===== src/rtl/uart_pkg.sv =====
// Shared UART receive definitions: data width, default bit period, FSM states.
// Latency: n/a (package only).
// Backpressure: n/a (package only).
package uart_pkg;

    localparam int UART_DATA_W      = 8;
    localparam int DEF_CLKS_PER_BIT = 16;

    typedef enum logic [2:0] {
        IDLE,
        START,
        DATA,
        PARITY,
        STOP,
        BREAK
    } rx_state_e;

endpackage


===== src/rtl/sync_2ff.sv =====
// Two-flop synchroniser for a single asynchronous bit, with a configurable reset value.
// Latency: 2 clk cycles from input change to output change.
// Backpressure: none; the output follows the input continuously.
module sync_2ff #(
    parameter logic RST_VAL = 1'b0
) (
    input  logic clk,
    input  logic rst_n,
    input  logic d,
    output logic q
);

    logic meta;

    // Two-stage capture; the first stage may go metastable, the second gives it a cycle to settle.
    always_ff @(posedge clk or negedge rst_n) begin
        if (!rst_n) begin
            meta <= RST_VAL;
            q    <= RST_VAL;
        end else begin
            meta <= d;
            q    <= meta;
        end
    end

endmodule


===== src/rtl/uart_rx_deser.sv =====
// UART receiver: deserialises 8N1 (optional parity) frames into bytes, flags framing/parity errors.
// Latency: strobe lands 1 cycle after the mid-stop-bit sample (2 sync + 1 + CPB/2 + 9*CPB after the line edge, no parity).
// Backpressure: none; rxd/rx_dv is a push interface and the consumer must take every strobe.
module uart_rx_deser
    import uart_pkg::*;
#(
    parameter int CLKS_PER_BIT = DEF_CLKS_PER_BIT,
    parameter bit PARITY_EN    = 1'b0,
    parameter bit PARITY_ODD   = 1'b0
) (
    input  logic                   clk,
    input  logic                   rst_n,
    input  logic                   uart_rx,
    output logic [UART_DATA_W-1:0] rxd,
    output logic                   rx_dv,
    output logic                   frame_err,
    output logic                   parity_err
);

    localparam int             TW      = $clog2(CLKS_PER_BIT);
    localparam logic [TW-1:0]  HALF_M1 = TW'(CLKS_PER_BIT / 2 - 1);
    localparam logic [TW-1:0]  FULL_M1 = TW'(CLKS_PER_BIT - 1);

    rx_state_e              state;
    rx_state_e              state_nxt;
    logic                   s_rx;
    logic                   s_rx_d;
    logic                   fall;
    logic                   tick;
    logic [TW-1:0]          timer;
    logic [2:0]             bit_idx;
    logic [UART_DATA_W-1:0] shift_reg;
    logic                   par_bad;
    logic                   dv_set;
    logic                   fe_set;
    logic                   pe_set;

    // Line idles high, so the synchroniser resets to 1 to avoid a fake start edge out of reset.
    sync_2ff #(.RST_VAL(1'b1)) u_sync (
        .clk   (clk),
        .rst_n (rst_n),
        .d     (uart_rx),
        .q     (s_rx)
    );

    // Delayed copy of the synchronised line for falling-edge detection.
    always_ff @(posedge clk or negedge rst_n) begin
        if (!rst_n) begin
            s_rx_d <= 1'b1;
        end else begin
            s_rx_d <= s_rx;
        end
    end

    assign fall = s_rx_d & ~s_rx;

    // Sample point: mid start bit in START, then one full bit period per sample after that.
    always_comb begin
        tick = 1'b0;
        case (state)
            START:              tick = (timer == HALF_M1);
            DATA, PARITY, STOP: tick = (timer == FULL_M1);
            default:            tick = 1'b0;
        endcase
    end

    // FSM state register.
    always_ff @(posedge clk or negedge rst_n) begin
        if (!rst_n) begin
            state <= IDLE;
        end else begin
            state <= state_nxt;
        end
    end

    // FSM next-state logic.
    always_comb begin
        state_nxt = state;
        case (state)
            IDLE:   if (fall) state_nxt = START;
            START:  if (tick) state_nxt = s_rx ? IDLE : DATA;
            DATA:   if (tick && bit_idx == 3'd7) state_nxt = PARITY_EN ? PARITY : STOP;
            PARITY: if (tick) state_nxt = STOP;
            STOP:   if (tick) state_nxt = s_rx ? IDLE : BREAK;
            BREAK:  if (s_rx) state_nxt = IDLE;
            default: state_nxt = IDLE;
        endcase
    end

    // FSM outputs: at most one strobe decision per frame, taken at the stop-bit sample.
    always_comb begin
        dv_set = 1'b0;
        fe_set = 1'b0;
        pe_set = 1'b0;
        if (state == STOP && tick) begin
            dv_set = s_rx & ~par_bad;
            pe_set = s_rx & par_bad;
            fe_set = ~s_rx;
        end
    end

    // Bit timer: held at zero while waiting for a frame, wraps to zero on every sample.
    always_ff @(posedge clk or negedge rst_n) begin
        if (!rst_n) begin
            timer <= '0;
        end else if (state == IDLE || state == BREAK || tick) begin
            timer <= '0;
        end else begin
            timer <= timer + TW'(1);
        end
    end

    // Data capture, bit index and latched parity mismatch.
    always_ff @(posedge clk or negedge rst_n) begin
        if (!rst_n) begin
            bit_idx   <= 3'd0;
            shift_reg <= '0;
            par_bad   <= 1'b0;
        end else if (tick) begin
            case (state)
                START: begin
                    bit_idx <= 3'd0;
                    par_bad <= 1'b0;
                end
                DATA: begin
                    shift_reg[bit_idx] <= s_rx;
                    bit_idx            <= bit_idx + 3'd1;
                end
                PARITY: par_bad <= (s_rx != ((^shift_reg) ^ PARITY_ODD));
                default: ;
            endcase
        end
    end

    // Registered strobes; rxd only moves on a good byte.
    always_ff @(posedge clk or negedge rst_n) begin
        if (!rst_n) begin
            rxd        <= '0;
            rx_dv      <= 1'b0;
            frame_err  <= 1'b0;
            parity_err <= 1'b0;
        end else begin
            rx_dv      <= dv_set;
            frame_err  <= fe_set;
            parity_err <= pe_set;
            if (dv_set) begin
                rxd <= shift_reg;
            end
        end
    end

endmodule


===== config.mk =====
export PLATFORM = ihp-sg13g2
export DESIGN_NAME = uart_rx_deser
export DESIGN_NICKNAME = d
export VERILOG_FILES = /design/src/rtl/uart_pkg.sv /design/src/rtl/sync_2ff.sv /design/src/rtl/uart_rx_deser.sv
export SDC_FILE = /design/constraint.sdc
export NUM_CORES = 1
export LEC_CHECK = 0
export BUFFER_PORTS_ARGS = -buffer_cell sg13g2_buf_2
export CORE_MARGIN = 25
export CORE_UTILIZATION = 58
export CTS_CLUSTER_DIAMETER = 50
export CTS_CLUSTER_SIZE = 4
export DETAILED_ROUTE_END_ITERATION = 12
export PLACE_DENSITY_LB_ADDON = 0.25
export SLEW_MARGIN = 20
export SYNTH_ARGS = -nofsm -noshare
export SYNTH_HDL_FRONTEND = slang
export SYNTH_SLANG_ARGS = --single-unit

===== constraint.sdc =====
create_clock -name clk -period 1.1 [get_ports clk]
set_input_delay 0 -clock clk [delete_from_list [all_inputs] [get_ports clk]]
set_output_delay 0 -clock clk [all_outputs]
set_load 0.01 [all_outputs]

===== ihp-sg13g2_excerpts/config.mk =====
# Excerpt of ihp-sg13g2/config.mk
# A value set with ?= is a default, which the design's own settings replace.
export DONT_USE_CELLS += \
sg13g2_lgcp_1 \
sg13g2_sighold \
sg13g2_slgcp_1 \
sg13g2_dfrbp_2
export IO_PLACER_V ?= Metal2
export IO_PLACER_H ?= Metal3
export MIN_ROUTING_LAYER    ?= Metal2
export MAX_ROUTING_LAYER    ?= Metal5

===== ihp-sg13g2_excerpts/tech.lef =====
# Excerpt of ihp-sg13g2/lef/sg13g2_tech.lef
LAYER Metal1
  TYPE ROUTING ;
  DIRECTION HORIZONTAL ;
  PITCH 0.42 ;
  WIDTH 0.16 ;
END Metal1
LAYER Metal2
  TYPE ROUTING ;
  DIRECTION VERTICAL ;
  PITCH 0.48 ;
  WIDTH 0.20 ;
END Metal2
LAYER Metal3
  TYPE ROUTING ;
  DIRECTION HORIZONTAL ;
  PITCH 0.42 ;
  WIDTH 0.20 ;
END Metal3
LAYER Metal4
  TYPE ROUTING ;
  DIRECTION VERTICAL ;
  PITCH 0.48 ;
  WIDTH 0.20 ;
END Metal4
LAYER Metal5
  TYPE ROUTING ;
  DIRECTION HORIZONTAL ;
  PITCH 0.42 ;
  WIDTH 0.20 ;
END Metal5
# Excerpt of ihp-sg13g2/lef/sg13g2_stdcell.lef
SITE CoreSite
  CLASS CORE ;
  SIZE 0.48 BY 3.78 ;
END CoreSite

===== ihp-sg13g2_excerpts/setRC.tcl =====
# Excerpt of ihp-sg13g2/setRC.tcl
# Resistance in kohm and capacitance in pF, per um of wire. Final timing uses extracted values instead.
set_layer_rc -layer Metal2 -resistance 2.53519E-03 -capacitance 1.69121E-04
set_layer_rc -layer Metal3 -resistance 1.54329E-03 -capacitance 1.82832E-04
set_layer_rc -layer Metal4 -resistance 6.31424E-04 -capacitance 1.66454E-04
set_layer_rc -layer Metal5 -resistance 6.84051E-04 -capacitance 8.57431E-05
set_wire_rc -signal -resistance 2.07259E-03 -capacitance 1.73072E-04
set_wire_rc -clock -resistance 2.48603E-03 -capacitance 1.44812E-04

===== ihp-sg13g2_excerpts/cells.lib =====
/* Parts of the Liberty data used for synthesis and timing (excerpt, values as in the source).
   Cells: for some kinds of gate, the type with the most total area after synthesis of run 1. It
   also covers part of the worst setup path after synthesis of run 1. Some of that path's arcs have
   their delay table, in full. Where several tables fit an arc's edges, the slowest sets its delay;
   tables that set no delay on this path are left out. Other cells, attributes and tables are
   omitted. */
/* ihp-sg13g2/lib/sg13g2_stdcell_typ_1p20V_25C.lib */
library (sg13g2_stdcell_typ_1p20V_25C) {
  delay_model : table_lookup;
  capacitive_load_unit (1,pf);
  leakage_power_unit : "1pW";
  time_unit : "1ns";
  voltage_unit : "1V";
  nom_temperature : 25;
  nom_voltage : 1.2;
  operating_conditions (sg13g2_stdcell_typ_1p20V_25C) {
    process : 1;
    temperature : 25;
    voltage : 1.2;
  }
  lu_table_template (TIMING_DELAY_7x7ds1) {
    variable_1 : input_net_transition;
    variable_2 : total_output_net_capacitance;
  }
  cell (sg13g2_dfrbpq_1) {
    area : 48.9888;
    cell_leakage_power : 510.516;
    pin (Q) {
      direction : "output";
      function : "IQ";
      timing () {
        related_pin : "CLK";
        timing_sense : non_unate;
        timing_type : rising_edge;
        cell_rise (TIMING_DELAY_7x7ds1) {
          index_1 ("0.0186, 0.0966, 0.174, 0.3294, 0.6408, 1.263, 2.5074");
          index_2 ("0.001, 0.0234, 0.039, 0.0648, 0.108, 0.18, 0.3");
          values ( \
            "0.156312, 0.221556, 0.264872, 0.336742, 0.456284, 0.655461, 0.98727", \
            "0.193883, 0.259702, 0.303134, 0.374646, 0.494267, 0.693571, 1.02603", \
            "0.219552, 0.28525, 0.328671, 0.400172, 0.519756, 0.718981, 1.05283", \
            "0.258003, 0.323679, 0.367198, 0.438686, 0.558207, 0.75734, 1.0894", \
            "0.313349, 0.378983, 0.422406, 0.494019, 0.613563, 0.812697, 1.14462", \
            "0.389671, 0.455303, 0.498808, 0.570266, 0.689911, 0.889149, 1.22102", \
            "0.492522, 0.55849, 0.601935, 0.673454, 0.793027, 0.992345, 1.32417" \
          );
        }
      }
    }
    pin (CLK) {
      direction : "input";
      capacitance : 0.00276968;
      rise_capacitance : 0.00296935;
      fall_capacitance : 0.00253673;
    }
    pin (D) {
      direction : "input";
      capacitance : 0.00141962;
      rise_capacitance : 0.00140953;
      fall_capacitance : 0.00142972;
    }
    pin (RESET_B) {
      direction : "input";
      capacitance : 0.00508666;
      rise_capacitance : 0.00509659;
      fall_capacitance : 0.00507838;
    }
    ff (IQ,IQN) {
      clear : "RESET_B'";
      clocked_on : "CLK";
      next_state : "D";
    }
  }
  cell (sg13g2_mux2_1) {
    area : 18.144;
    cell_leakage_power : 246.339;
    pin (X) {
      direction : "output";
      function : "(!S*A0)+(S*A1)";
      timing () {
        related_pin : "S";
        timing_sense : negative_unate;
        timing_type : combinational;
        when : "(A0 * !A1)";
        cell_fall (TIMING_DELAY_7x7ds1) {
          index_1 ("0.0186, 0.0966, 0.174, 0.3294, 0.6408, 1.263, 2.5074");
          index_2 ("0.001, 0.0234, 0.039, 0.0648, 0.108, 0.18, 0.3");
          values ( \
            "0.138607, 0.204684, 0.240811, 0.299048, 0.395457, 0.555442, 0.821987", \
            "0.171992, 0.237997, 0.274246, 0.332492, 0.428918, 0.58914, 0.855724", \
            "0.193266, 0.259153, 0.295551, 0.353757, 0.450214, 0.610351, 0.876965", \
            "0.223782, 0.289763, 0.326061, 0.384371, 0.480781, 0.640974, 0.90745", \
            "0.268417, 0.334422, 0.370815, 0.429111, 0.525507, 0.685743, 0.952196", \
            "0.330238, 0.396961, 0.433315, 0.491585, 0.588106, 0.748273, 1.01484", \
            "0.412935, 0.481315, 0.517845, 0.576458, 0.672935, 0.833431, 1.0999" \
          );
        }
      }
    }
    pin (A0) {
      direction : "input";
      capacitance : 0.00278055;
      rise_capacitance : 0.00282301;
      fall_capacitance : 0.00273808;
    }
    pin (A1) {
      direction : "input";
      capacitance : 0.00288461;
      rise_capacitance : 0.0029269;
      fall_capacitance : 0.00284232;
    }
    pin (S) {
      direction : "input";
      capacitance : 0.00505031;
      rise_capacitance : 0.00509659;
      fall_capacitance : 0.00500403;
    }
  }
  cell (sg13g2_nand4_1) {
    area : 10.8864;
    pin (Y) {
      direction : "output";
      function : "!(A*B*C*D)";
      timing () {
        related_pin : "B";
        timing_sense : negative_unate;
        timing_type : combinational;
        cell_fall (TIMING_DELAY_7x7ds1) {
          index_1 ("0.0186, 0.0966, 0.174, 0.3294, 0.6408, 1.263, 2.5074");
          index_2 ("0.001, 0.0234, 0.039, 0.0648, 0.108, 0.18, 0.3");
          values ( \
            "0.0712232, 0.249198, 0.371532, 0.573904, 0.912287, 1.4768, 2.41725", \
            "0.0971045, 0.281225, 0.404159, 0.607289, 0.945852, 1.51009, 2.45048", \
            "0.115536, 0.311595, 0.435433, 0.638403, 0.97753, 1.54208, 2.48256", \
            "0.142168, 0.366828, 0.495835, 0.701153, 1.0408, 1.60588, 2.54714", \
            "0.179651, 0.458491, 0.602686, 0.821321, 1.16821, 1.73442, 2.67545", \
            "0.235331, 0.597597, 0.774187, 1.02576, 1.4034, 1.98936, 2.93715", \
            "0.322433, 0.80121, 1.02814, 1.34115, 1.78887, 2.44142, 3.4374" \
          );
        }
      }
    }
    pin (A) {
      direction : "input";
      capacitance : 0.00287103;
      rise_capacitance : 0.00290247;
      fall_capacitance : 0.00283958;
    }
    pin (B) {
      direction : "input";
      capacitance : 0.00301034;
      rise_capacitance : 0.00310698;
      fall_capacitance : 0.00291369;
    }
    pin (C) {
      direction : "input";
      capacitance : 0.00302907;
      rise_capacitance : 0.00313842;
      fall_capacitance : 0.00291972;
    }
    pin (D) {
      direction : "input";
      capacitance : 0.00299934;
      rise_capacitance : 0.00312127;
      fall_capacitance : 0.00287742;
    }
  }
  cell (sg13g2_o21ai_1) {
    area : 9.072;
    cell_leakage_power : 126.64;
    pin (Y) {
      direction : "output";
      function : "!((A1+A2)*B1)";
    }
    pin (A1) {
      direction : "input";
      capacitance : 0.00337155;
      rise_capacitance : 0.00346418;
      fall_capacitance : 0.00327892;
    }
    pin (A2) {
      direction : "input";
      capacitance : 0.0033406;
      rise_capacitance : 0.00352754;
      fall_capacitance : 0.00315366;
    }
    pin (B1) {
      direction : "input";
      capacitance : 0.00320963;
      rise_capacitance : 0.00329962;
      fall_capacitance : 0.00311964;
    }
  }
}

# Yosys cells after proc, flatten, opt, wreduce, memory -nomap -nowiden
# Index checks and enable logic that the tools add are counted.
# op_classes
eq_ne	15
n_shift	0
n_bitwise	5
n_addsub	2
multipliers	0
div	0
order_cmp	2
reduce_logical	14
n_mux	19
# ops
operator	count
2-to-1 mux 3 bit	7
case mux 3 bit (6 select lines)	1
inequality test 2 bit, second input constant	5
equality test 3 bit, second input constant	3
bitwise mux 8 bit	1
parity 8 bit	1
equality test 3 x 2 -> 1 bit, second input constant	2
case mux 3 bit (2 select lines)	1
AND reduction 2 bit	3
AND reduction 6 bit	1
adder 4 x 1 -> 4 bit, second input constant	1
equality test 4 x 3 -> 1 bit, second input constant	1
equality test 4 bit, second input constant	1
less-than comparator 3 x 4 -> 1 bit, second input constant	1
2-to-1 mux 1 bit	4
2-to-1 mux 4 bit	1
case mux 1 bit (2 select lines)	2
nonzero test 2 bit	2
adder 3 x 1 -> 3 bit, second input constant	1
AND 1 bit	3
demux 1 bit (select 3 bit)	1
equality test 3 x 1 -> 1 bit, second input constant	1
greater-or-equal comparator 3 x 1 -> 1 bit, second input constant	1
logical AND 1 bit	3
other kinds (7)	9
# totals
latchBits	0
ramBits	0
out_inout_bits	11
memories	0
word_cells	69
rom_bits	0
in_bits	3
regBits	33

# Logic depth before layout (Yosys ltp)
# Gate-level depths: netlist of run 1.
# logic_depth
ltp_word	6
ltp_mapped	6

# Modules after synthesis
# Synthesis of run 1 repeated with hierarchy kept, for this count alone.
# unflattened
cells_unflattened	151
hier_area_um2	2971.9
# modules_own_cells
mod	n_inst	area_per_inst_um2	cells_per_inst	seq_area_each_um2
uart_rx_deser	1	2859.5	147	1518.7
sync_2ff	1	112.5	4	98.0

# Worst setup path before layout of run 1
# OpenSTA, ideal clock, no wires.
# synth_path
path_kind	register -> register
startpoint	register timer[1]
endpoint	register shift_reg[4]
path_slack_ps	58
setup_ps	122
period_less_slack_ps	1042
path_stages_with_launch	7
n_path_buf	1
required_ps	978
arrival_ps	920
cell_sequence	dfrbpq_1 -> nand4_1 -> buf_4 -> nor2_2 -> nand3_1 -> nor3_1 -> mux2_1
# synth_via
elab_chain_len	3
word_cells_on_any_way	4
classes_between	2 x eq/ne; 1 x mux; 1 x reduce/logical
# synth_rtl
element	line	source
from (decl)	uart_rx_deser.sv:30	logic [TW-1:0] timer;
from (signal assigned)	uart_rx_deser.sv:109	timer <= timer + TW'(1);
equality test 4 bit or equality test 4 x 3 -> 1 bit (tied branches)	uart_rx_deser.sv:62, uart_rx_deser.sv:61	
case mux 1 bit (2 select lines) *	uart_rx_deser.sv:60	case (state)
AND reduction 2 bit (no source line) *	n/a	
to (signal, indexed assignment)	uart_rx_deser.sv:126	shift_reg[bit_idx] <= s_rx;
to (decl)	uart_rx_deser.sv:32	logic [UART_DATA_W-1:0] shift_reg;
# Every way passes the cells marked *; elsewhere a longest branch is shown, timed or not.
# A chain may end at the register's enable or synchronous reset.

# Worst setup path in the final report of run 1
# layout_path
startpoint	register timer[2]
endpoint	register shift_reg[4]
# The elaborated chain is that of the path after synthesis.

# Cells and area after synthesis of run 1, for the excerpt's cell types
# synth_cells_by_type
cell_type	count	area_um2
dfrbpq_1	33	1616.6
mux2_1	12	217.7
o21ai_1	15	136.1
nand4_1	5	54.4
types not in the excerpt (23)	88	867.2
all cells	153	2892.1

# Cell delays on the worst setup path before layout of run 1
# OpenSTA, ideal clock, no wires.
# synth_path_start
path_kind	register -> register
launch_clk_at_ns	0.0000
# synth_arcs
cell_type	arc	edges	input_transition_ns	load_pF	cell_delay_ns	t_out_ns
dfrbpq_1	CLK to Q	rise to rise	0.0000	0.0170	0.1938	0.1938
nand4_1	B to Y	rise to fall	0.0785	0.0036	0.1119	0.3057
buf_4	A to X	fall to fall	0.0870	0.0308	0.1162	0.4219
nor2_2	B to Y	fall to rise	0.0400	0.0089	0.0622	0.4841
nand3_1	C to Y	rise to fall	0.0589	0.0113	0.1340	0.6181
nor3_1	C to Y	fall to rise	0.1208	0.0051	0.1234	0.7416
mux2_1	S to X	rise to fall	0.1169	0.0014	0.1788	0.9204
# synth_capture
arrival_ns	0.9204
required_ns	0.9779
path_slack_ns	0.0575

==> results of run 1 <==
## Yosys cell counts, types with 5 or more instances
library cell	count	area share, %
dfrbpq_1	33	56
o21ai_1	15	4.7
mux2_1	12	7.5
nand2_1	11	2.8
nor3_1	9	2.8
nor2_1	8	2.0
xnor2_1	8	4.0
a21oi_1	7	2.2
inv_1	7	1.3
nand3_1	6	1.9
nand4_1	5	1.9
xor2_1	5	2.5
## routing by layer
metal / global-route usage [%] / part of all wire [%] / up-vias
Metal1: - / - / 671
Metal2: 12.8 / 55 / 592
Metal3: 7.24 / 41 / 46
Metal4: 0 / 4.1 / 2
Metal5: 0 / 0.50 / -
## stage by stage
stage / worst slack [ns] / hold slack (ns)
5_1_grt: -0.119 / 0.196
3_5_place_dp: -0.0522 / 0.111
3_3_place_gp: 0.00620 / 0.110
6_report: -0.0242 / 0.191
4_1_cts: 0.0123 / 0.194
2_1_floorplan: 0.0575 / 0.0508
## cells by family (layout without fill, tap and decap cells)
logic type	Yosys count	in the layout	share of synthesized area [%]
and+or+nand+nor	54	54	17.4
DFF	33	33	55.9
AOI/OAI and AO/OA	26	26	8.59
buffers and inverters	15	71	4.08
xor gates and xnor gates	13	13	6.52
muxes	12	12	7.53
## power groups by stage
stage	Combinational (mW)	Clock, mW	Sequential [mW]
after global placement	0.375	0	1.79
after global routing	0.484	0.684	1.79
after CTS	0.392	0.623	1.78
after floorplan	0.284	0	1.80
after detailed placement	0.386	0	1.80
final	0.440	0.610	1.78
## cell type report
type	instances	area (um^2)	area share, %
multi-input combinational	105	1200	34.6
clock buffer	9	131	3.75
clock inverter	7	38.1	1.09
sequential	33	1620	46.6
timing repair buffer	48	450	12.9
inverter	7	38.1	1.09
## worst max-delay path by stage
| stage | cells past startpoint | end | from | slack [ns] |
|---|---|---|---|---|
| 2_1_floorplan | 6 | shift_reg[4]$_DFFE_PN0P_ | timer[1]$_DFF_PN0_ | 0.06 |
| 3_3_place_gp | 5 | shift_reg[6]$_DFFE_PN0P_ | timer[3]$_DFF_PN0_ | 0.006 |
| 3_5_place_dp | 5 | shift_reg[6]$_DFFE_PN0P_ | timer[3]$_DFF_PN0_ | -0.05 |
| 4_1_cts | 6 | shift_reg[6]$_DFFE_PN0P_ | timer[3]$_DFF_PN0_ | 0.01 |
| 5_1_grt | 7 | shift_reg[4]$_DFFE_PN0P_ | timer[0]$_DFF_PN0_ | -0.12 |
| 6_report | 7 | shift_reg[4]$_DFFE_PN0P_ | timer[2]$_DFF_PN0_ | -0.02 |
## repair_timing
| item | in CTS | in global routing |
|---|---|---|
| pin swaps | 1 | 9 |
| resized for setup | 0 | 14 |
| hold buffers | 2 | 0 |
| setup endpoints to repair | 6 | 16 |
| hold endpoints to repair | 4 | 0 |
| setup buffers | 1 | 7 |
## critical path: stages (launching register included)
cell and delay, ns:
dfrbpq_2 0.19, nand4_1 0.11, buf_2 0.12, nor2_2 0.07, nand3_1 0.11, buf_4 0.11
nor3_1 0.11, mux2_1 0.18
==> flow_metrics.tcl, run 1 <==
set metrics [dict create \
    critPathKind "register to register" \
    skew_ns 0.00493 \
    syn_inst 153 \
    r2r_slack_ns -0.02 \
    crit_fanout 4 \
    grt_overflow 0 \
    required_ns 1.21 \
    hold_viol 0 \
    endpoint_kind "register" \
    metal2Wirelength_mm 2.64 \
    p_int_mw 2.22 \
    synthesis.nets 156 \
    p_sw_mw 0.615 \
    power_mw 2.83 \
    drt_iter0_drc 116 \
    gp_congestion 0.477 \
    ys.flop_type "dfrbpq_1" \
    layoutNonFillerInstCount 209 \
    vias 1311 \
    final_common_cell "dfrbpq_1" \
    setup_viol 1 \
    grt_pass1_wl_mm 7.62 \
    failed_checks "negative setup slack" \
    metal3WireLength_mm 1.97 \
    seqPwrFrac_pct 62.9 \
    cts_inserted_buffers 9 \
    r2r-start "timer[2]$_DFF_PN0_" \
    metal4RoutedLength_um 198 \
    finalWirelength_mm 4.83 \
    clock_path_buffers 2 \
    clock_sinks 33 \
    drv_fanout 0 \
    grt_pass1_vias 1284 \
    min_path_type "register to register" \
    clkPwrFrac_pct 21.5 \
    grt_setup_unrepaired "yes" \
    hpwlAfterDp_mm 3.46 \
    reg2regPathDepth 7 \
    layout_common_cells "31 x dfrbpq_1, 25 x buf_1, 16 x buf_2, 15 x o21ai_1, 14 x inv_1" \
    rows 18 \
    synth_seq_area_share_pct 55.9 \
    ant_nets 0 \
    leakagePower_nw 105 \
    syn_to_final_growth_pct 20.3 \
    netlist_area_mm2 0.00289 \
    die_h_um 121 \
    grt_max_degree 9 \
    p_per_area_mw_per_mm2 814 \
    ys_seq_elements 33 \
    ctsRootBufferMaster "buf_4" \
    ir_drop_mv 6.27 \
    drc_errors 0 \
    grt_util_all_layers_pct 4.86 \
    avgViaCountPerCell 6.27 \
    post-route-period-util_pct 102 \
    n_fill_cell 195 \
    max_freq_ghz 0.890 \
    setup_ws_ns -0.0242 \
    maxSlewHeadroom_pct 89.6 \
    holdPathEnd "u_sync.q$_DFF_PN1_" \
    dp_cells 183 \
    synth.distinct_cells 27 \
    yosysWarnings 1 \
    clk_latency_ns 0.22 \
    numPortBuffers 13 \
    antenna_found_initial 0 \
    htree_levels 3 \
    drive_gt1_share_pct 20.6 \
    synth.avg_cell_area_um2 18.9 \
    cp.arrival_ns 1.23 \
    fp.dieW_um 121 \
    post-route-util_pct 73.0 \
    taps 0 \
    combPwrFrac_pct 15.5 \
    cts_tree "done" \
    startpoint_type "register" \
    worstMarginPinSlew_ns 0.260 \
    finalSetupTns_ns -0.0242 \
    cap_viol_max_count 0 \
    drt-pass1-iter-count 4 \
    core_area_mm2 0.00477 \
    placed_cell_area_mm2 0.00313 \
    switching_share_pct 21.7 \
    final_area_mm2 0.00348 \
    timing.rr.end "shift_reg[4]$_DFFE_PN0P_" \
    post-route-min-period_ns 1.12 \
    fin_nets 207 \
    antennaDiodeCount 0 \
    dieArea_mm2 0.0145 \
    hold-path-cell-count 0 \
    routedWlPerCell_um 23.1 \
    outcome "finished, violations left" \
    start_util_pct 60.7 \
    hp-start "u_sync.meta$_DFF_PN1_" \
    finalMaxSlewViolations 0 \
    clk_pin_slew_ns 0.04 \
    io_pins 14 \
]
No activity file was read; power rests on OpenSTA's default activity.
==> inputs of run 2 (changes only) <==
Settings changed: CORE_UTILIZATION 58 to 50, SKIP_CTS_REPAIR_TIMING from default to 1.
==> flow_metrics.tcl, run 2 (synthesis results as in run 1) <==
set metrics [dict create \
    fp.dieW_um 126 \
    start_util_pct 53.4 \
    n_fill_cell 273 \
    path_cells "nand2b_2 > buf_1 > nor4_2 > nand3_1 > o21ai_1" \
    die_h_um 126 \
    ir_drop_mv 4.99 \
    cp-endpoint "shift_reg[0]$_DFFE_PN0P_" \
    r2r-start "state[2]$_DFFE_PN0P_" \
    power_mw 2.84 \
    worstMarginPinSlew_ns 0.218 \
    drive_gt1_share_pct 19.8 \
    numPortBuffers 13 \
    cp_slowest_cell "dfrbpq_1" \
    timing.rr.end "shift_reg[0]$_DFFE_PN0P_" \
    p_per_area_mw_per_mm2 819 \
    finalSetupTns_ns 0 \
    grt_util_all_layers_pct 4.48 \
    layoutNonFillerInstCount 212 \
    skew_ns 0.00293 \
    routedWlPerCell_um 24.1 \
    critPathLaunch "state[2]$_DFFE_PN0P_" \
    dieArea_mm2 0.0159 \
    multi_input_area_mm2 0.00120 \
    post-route-period-util_pct 98.6 \
    ant_nets 0 \
    endpoint_kind "register" \
    drt-pass1-iter-count 4 \
    min_path_type "input port to asynchronous set/reset pin" \
    rows 19 \
    gp_congestion 0.488 \
    clock_path_buffers 2 \
    leakagePower_nw 139 \
    outcome "finished, final reports clean" \
    final_area_mm2 0.00346 \
    clk_latency_ns 0.22 \
    ff_latch_area_mm2 0.00162 \
    post-route-util_pct 64.0 \
    syn_to_final_growth_pct 19.7 \
    taps 0 \
    antennaDiodeCount 0 \
    clk_pin_slew_ns 0.04 \
    reg2regPathDepth 5 \
    max_freq_ghz 0.922 \
    post-route-min-period_ns 1.08 \
    avgViaCountPerCell 6.06 \
    r2r_slack_ns 0.02 \
    grt_max_degree 9 \
    drt_iter0_drc 86 \
    final_common_cell "dfrbpq_1" \
    setup_viol 0 \
    critPathKind "register to register" \
    ctsRootBufferMaster "buf_4" \
    cts_tree "done" \
    grt_pass1_vias 1269 \
    clock_sinks 33 \
    drv_fanout 0 \
    drc_errors 0 \
    htree_levels 3 \
    crit_fanout 5 \
    cts_inserted_buffers 9 \
    core_area_mm2 0.00541 \
    cp.arrival_ns 1.17 \
    startpoint_type "register" \
    hold_viol 0 \
    layout_common_cells "32 x dfrbpq_1, 31 x buf_1, 17 x buf_2, 15 x o21ai_1, 14 x inv_1" \
    antenna_found_initial 0 \
    grt_setup_unrepaired "yes" \
    cap_viol_max_count 0 \
    maxSlewHeadroom_pct 91.3 \
    io_pins 14 \
    finalWirelength_mm 5.12 \
    dp_cells 188 \
    vias 1284 \
    hpwlAfterDp_mm 3.80 \
    fin_hold_ws_ns 0.0316 \
    fin_nets 210 \
    setup_ws_ns 0.0155 \
    placed_cell_area_mm2 0.00316 \
    pre_cts_ws_ns 0.0330 \
    grt_overflow 0 \
    grt_pass1_wl_mm 7.82 \
    finalMaxSlewViolations 0 \
    required_ns 1.19 \
    slowest_delay_ns 0.23 \
]
==> run 2: cell types whose count changed in the layout (fill, tap and decap cells not counted), sizes merged <==
| cell | change |
|---|---|
| buf | +4 |
| dlygate4sd3 | -1 |
==> run 2: worst min-delay path by stage <==
stage,from,end,depth (start not counted)
2_1_floorplan,uart_rx,u_sync.meta$_DFF_PN1_,1
3_3_place_gp,uart_rx,u_sync.meta$_DFF_PN1_,2
3_5_place_dp,uart_rx,u_sync.meta$_DFF_PN1_,2
4_1_cts,uart_rx,u_sync.meta$_DFF_PN1_,2
5_1_grt,rst_n,u_sync.meta$_DFF_PN1_,1
6_report,rst_n,rxd[6]$_DFFE_PN0P_,1
==> run 2: layer usage <==
layer   vias up  global-route usage, %  routed length, um
Metal1      678                      -                  -
Metal5        -                      0                  0
Metal3       35                   6.83               2030
Metal2      571                   11.6               2930
Metal4        0                      0                158
==> run 2: layout make-up <==
| class | count | share of cell area (%) |
|---|---|---|
| flip-flops and latches | 33 | 46.8 |
| multi-input cells | 105 | 34.7 |
| repair buffers | 51 | 12.5 |
| clock buffers | 9 | 3.77 |
| clock inverters | 7 | 1.10 |
| inverters | 7 | 1.10 |
==> run 2: worst max-delay path, delay by kind of cell (launching register included) <==
kind	cells	cell delay (ns)
AO/OA/AOI/OAI	1	0.11
buffers and inverters	1	0.12
flip-flops	1	0.23
AND/OR/NAND/NOR	3	0.50
==> run 2: where the power goes <==
group          total [mW]  switching, mW  internal (mW)
combinational       0.445          0.276          0.168
sequential           1.79         0.0457           1.74
clock               0.604          0.286          0.318
total                2.84          0.608           2.23
==> inputs of run 3 (changes only) <==
Settings changed: ABC_AREA from default to 1.
==> flow_metrics.tcl, run 3 <==
set metrics [dict create \
    outcome "finished, violations left" \
    failed_checks "negative setup slack" \
    dieArea_mm2 0.0160 \
    ctsRootBufferMaster "buf_4" \
    fin_nets 250 \
    critPathKind "register to register" \
    pre_cts_ws_ns -0.0792 \
    numPortBuffers 13 \
    yosysWarnings 1 \
    cts_inserted_buffers 9 \
    drv_fanout 0 \
    synthTopCellsByCount "39 x nand2_1, 33 x dfrbpq_1, 22 x inv_1" \
    fin_hold_ws_ns 0.0331 \
    p_per_area_mw_per_mm2 906 \
    n_fill_cell 276 \
    fp.dieW_um 126 \
    setup_viol 14 \
    die_h_um 126 \
    setup_ws_ns -0.0567 \
    layout_common_cells "36 x nand2_1, 33 x buf_1, 30 x dfrbpq_1, 29 x inv_1, 20 x nand3_1" \
    clk_latency_ns 0.22 \
    io_pins 14 \
    ys_top_cells_by_area "dfrbpq_1 55%, nand2_1 9.7%, nand3_1 6.2%" \
    power_mw 3.21 \
    hpwlAfterDp_mm 3.41 \
    ant_nets 0 \
    post-route-min-period_ns 1.16 \
    yosysMostFrequentCell "nand2_1" \
    post-route-period-util_pct 105 \
    cap_viol_max_count 0 \
    skew_ns 0.00477 \
    synthesis.nets 188 \
    synth_top_area_share_pct 55.5 \
    cts_tree "done" \
    drt-pass1-iter-count 4 \
    rows 19 \
    final_area_mm2 0.00355 \
    clock_path_buffers 2 \
    clock_sinks 33 \
    ys.flop_type "dfrbpq_1" \
    finalWirelength_mm 4.66 \
    clk_pin_slew_ns 0.04 \
    drive_gt1_share_pct 20.6 \
    netlist_area_mm2 0.00291 \
    maxSlewHeadroom_pct 91.1 \
    ys_seq_elements 33 \
    min_path_type "input port to asynchronous set/reset pin" \
    vias 1386 \
    synth.distinct_cells 21 \
    htree_levels 3 \
    grt_pass1_wl_mm 7.40 \
    endpoint_kind "register" \
    avgViaCountPerCell 5.50 \
    max_freq_ghz 0.865 \
    drt_iter0_drc 66 \
    ir_drop_mv 11.1 \
    grt_overflow 0 \
    post-route-util_pct 65.1 \
    yosysTopAreaCell "dfrbpq_1" \
    crit_fanout 8 \
    finalMaxSlewViolations 0 \
    leakagePower_nw 137 \
    antennaDiodeCount 0 \
    drc_errors 0 \
    grt_util_all_layers_pct 4.15 \
    grt_pass1_vias 1308 \
    hold_viol 0 \
    core_area_mm2 0.00545 \
    grt_max_degree 9 \
    antenna_found_initial 0 \
    startpoint_type "register" \
    required_ns 1.19 \
    placed_cell_area_mm2 0.00325 \
    syn_to_final_growth_pct 21.7 \
    worstMarginPinSlew_ns 0.224 \
    gp_congestion 0.489 \
    taps 0 \
    routedWlPerCell_um 18.5 \
    grt_setup_unrepaired "yes" \
    synth.avg_cell_area_um2 15.8 \
    cp.arrival_ns 1.25 \
    start_util_pct 53.5 \
    r2r_slack_ns -0.06 \
    syn_inst 185 \
    synth_seq_area_share_pct 55.5 \
    final_common_cell "nand2_1" \
]
run 3: layer usage:
| metal | wire length [um] | vias up | track usage [%] |
|---|---|---|---|
| Metal1 | - | 744 | - |
| Metal4 | 110 | 0 | 0 |
| Metal5 | 0 | - | 0 |
| Metal2 | 2480 | 616 | 9.74 |
| Metal3 | 2070 | 26 | 7.12 |
run 3: final cells by class:
class	instances	area, um^2	area share (%)
multi-input combinational	124	1140	32.2
clock inverter	7	38.1	1.07
sequential	33	1620	45.7
inverter	25	145	4.09
timing repair buffer	54	468	13.2
clock buffer	9	131	3.68
run 3: report_power, final:
group / total, mW / switching, mW / internal, mW
registers: 1.88 / 0.0716 / 1.80
logic: 0.725 / 0.432 / 0.294
clock network: 0.613 / 0.294 / 0.318
run 3: worst paths after layout:
| kind | startpoint | depth (start not counted) | to |
|---|---|---|---|
| worst min register to register | u_sync.meta$_DFF_PN1_ | 0 | u_sync.q$_DFF_PN1_ |
| worst min-delay path | rst_n | 1 | rxd[4]$_DFFE_PN0P_ |
| worst max register to register | state[1]$_DFFE_PN0P_ | 10 | shift_reg[7]$_DFFE_PN0P_ |
| max in group asynchronous | rst_n | 2 | shift_reg[3]$_DFFE_PN0P_ |
| worst max-delay path | state[1]$_DFFE_PN0P_ | 10 | shift_reg[7]$_DFFE_PN0P_ |
| min in group clk | u_sync.meta$_DFF_PN1_ | 0 | u_sync.q$_DFF_PN1_ |
run 3: critical path: stages (launching register included):
cell      delay (ns)
dfrbpq_2        0.21
nor2_2          0.07
nand2_2         0.09
nand2_2         0.05
nor2_2          0.04
nor2_2          0.07
nand2_2         0.08
buf_4           0.09
nor2_2          0.14
nand2_1         0.11
o21ai_1         0.09
run 3: stage by stage:
stage                     instances  setup TNS, ns
after floorplan                 185              0
after global placement          229         -0.126
after detailed placement        229         -0.842
after CTS                       245          -1.30
after global routing            252          -2.71
final                           252         -0.352
run 3: kinds of logic after synthesis:
kind of cell / count (synthesis) / synth area share (%)
DFF: 33 / 55.5
and+or+nand+nor: 95 / 26.4
xor gates and xnor gates: 9 / 4.48
AOI/OAI and AO/OA: 20 / 6.35
buffers and inverters: 28 / 7.29
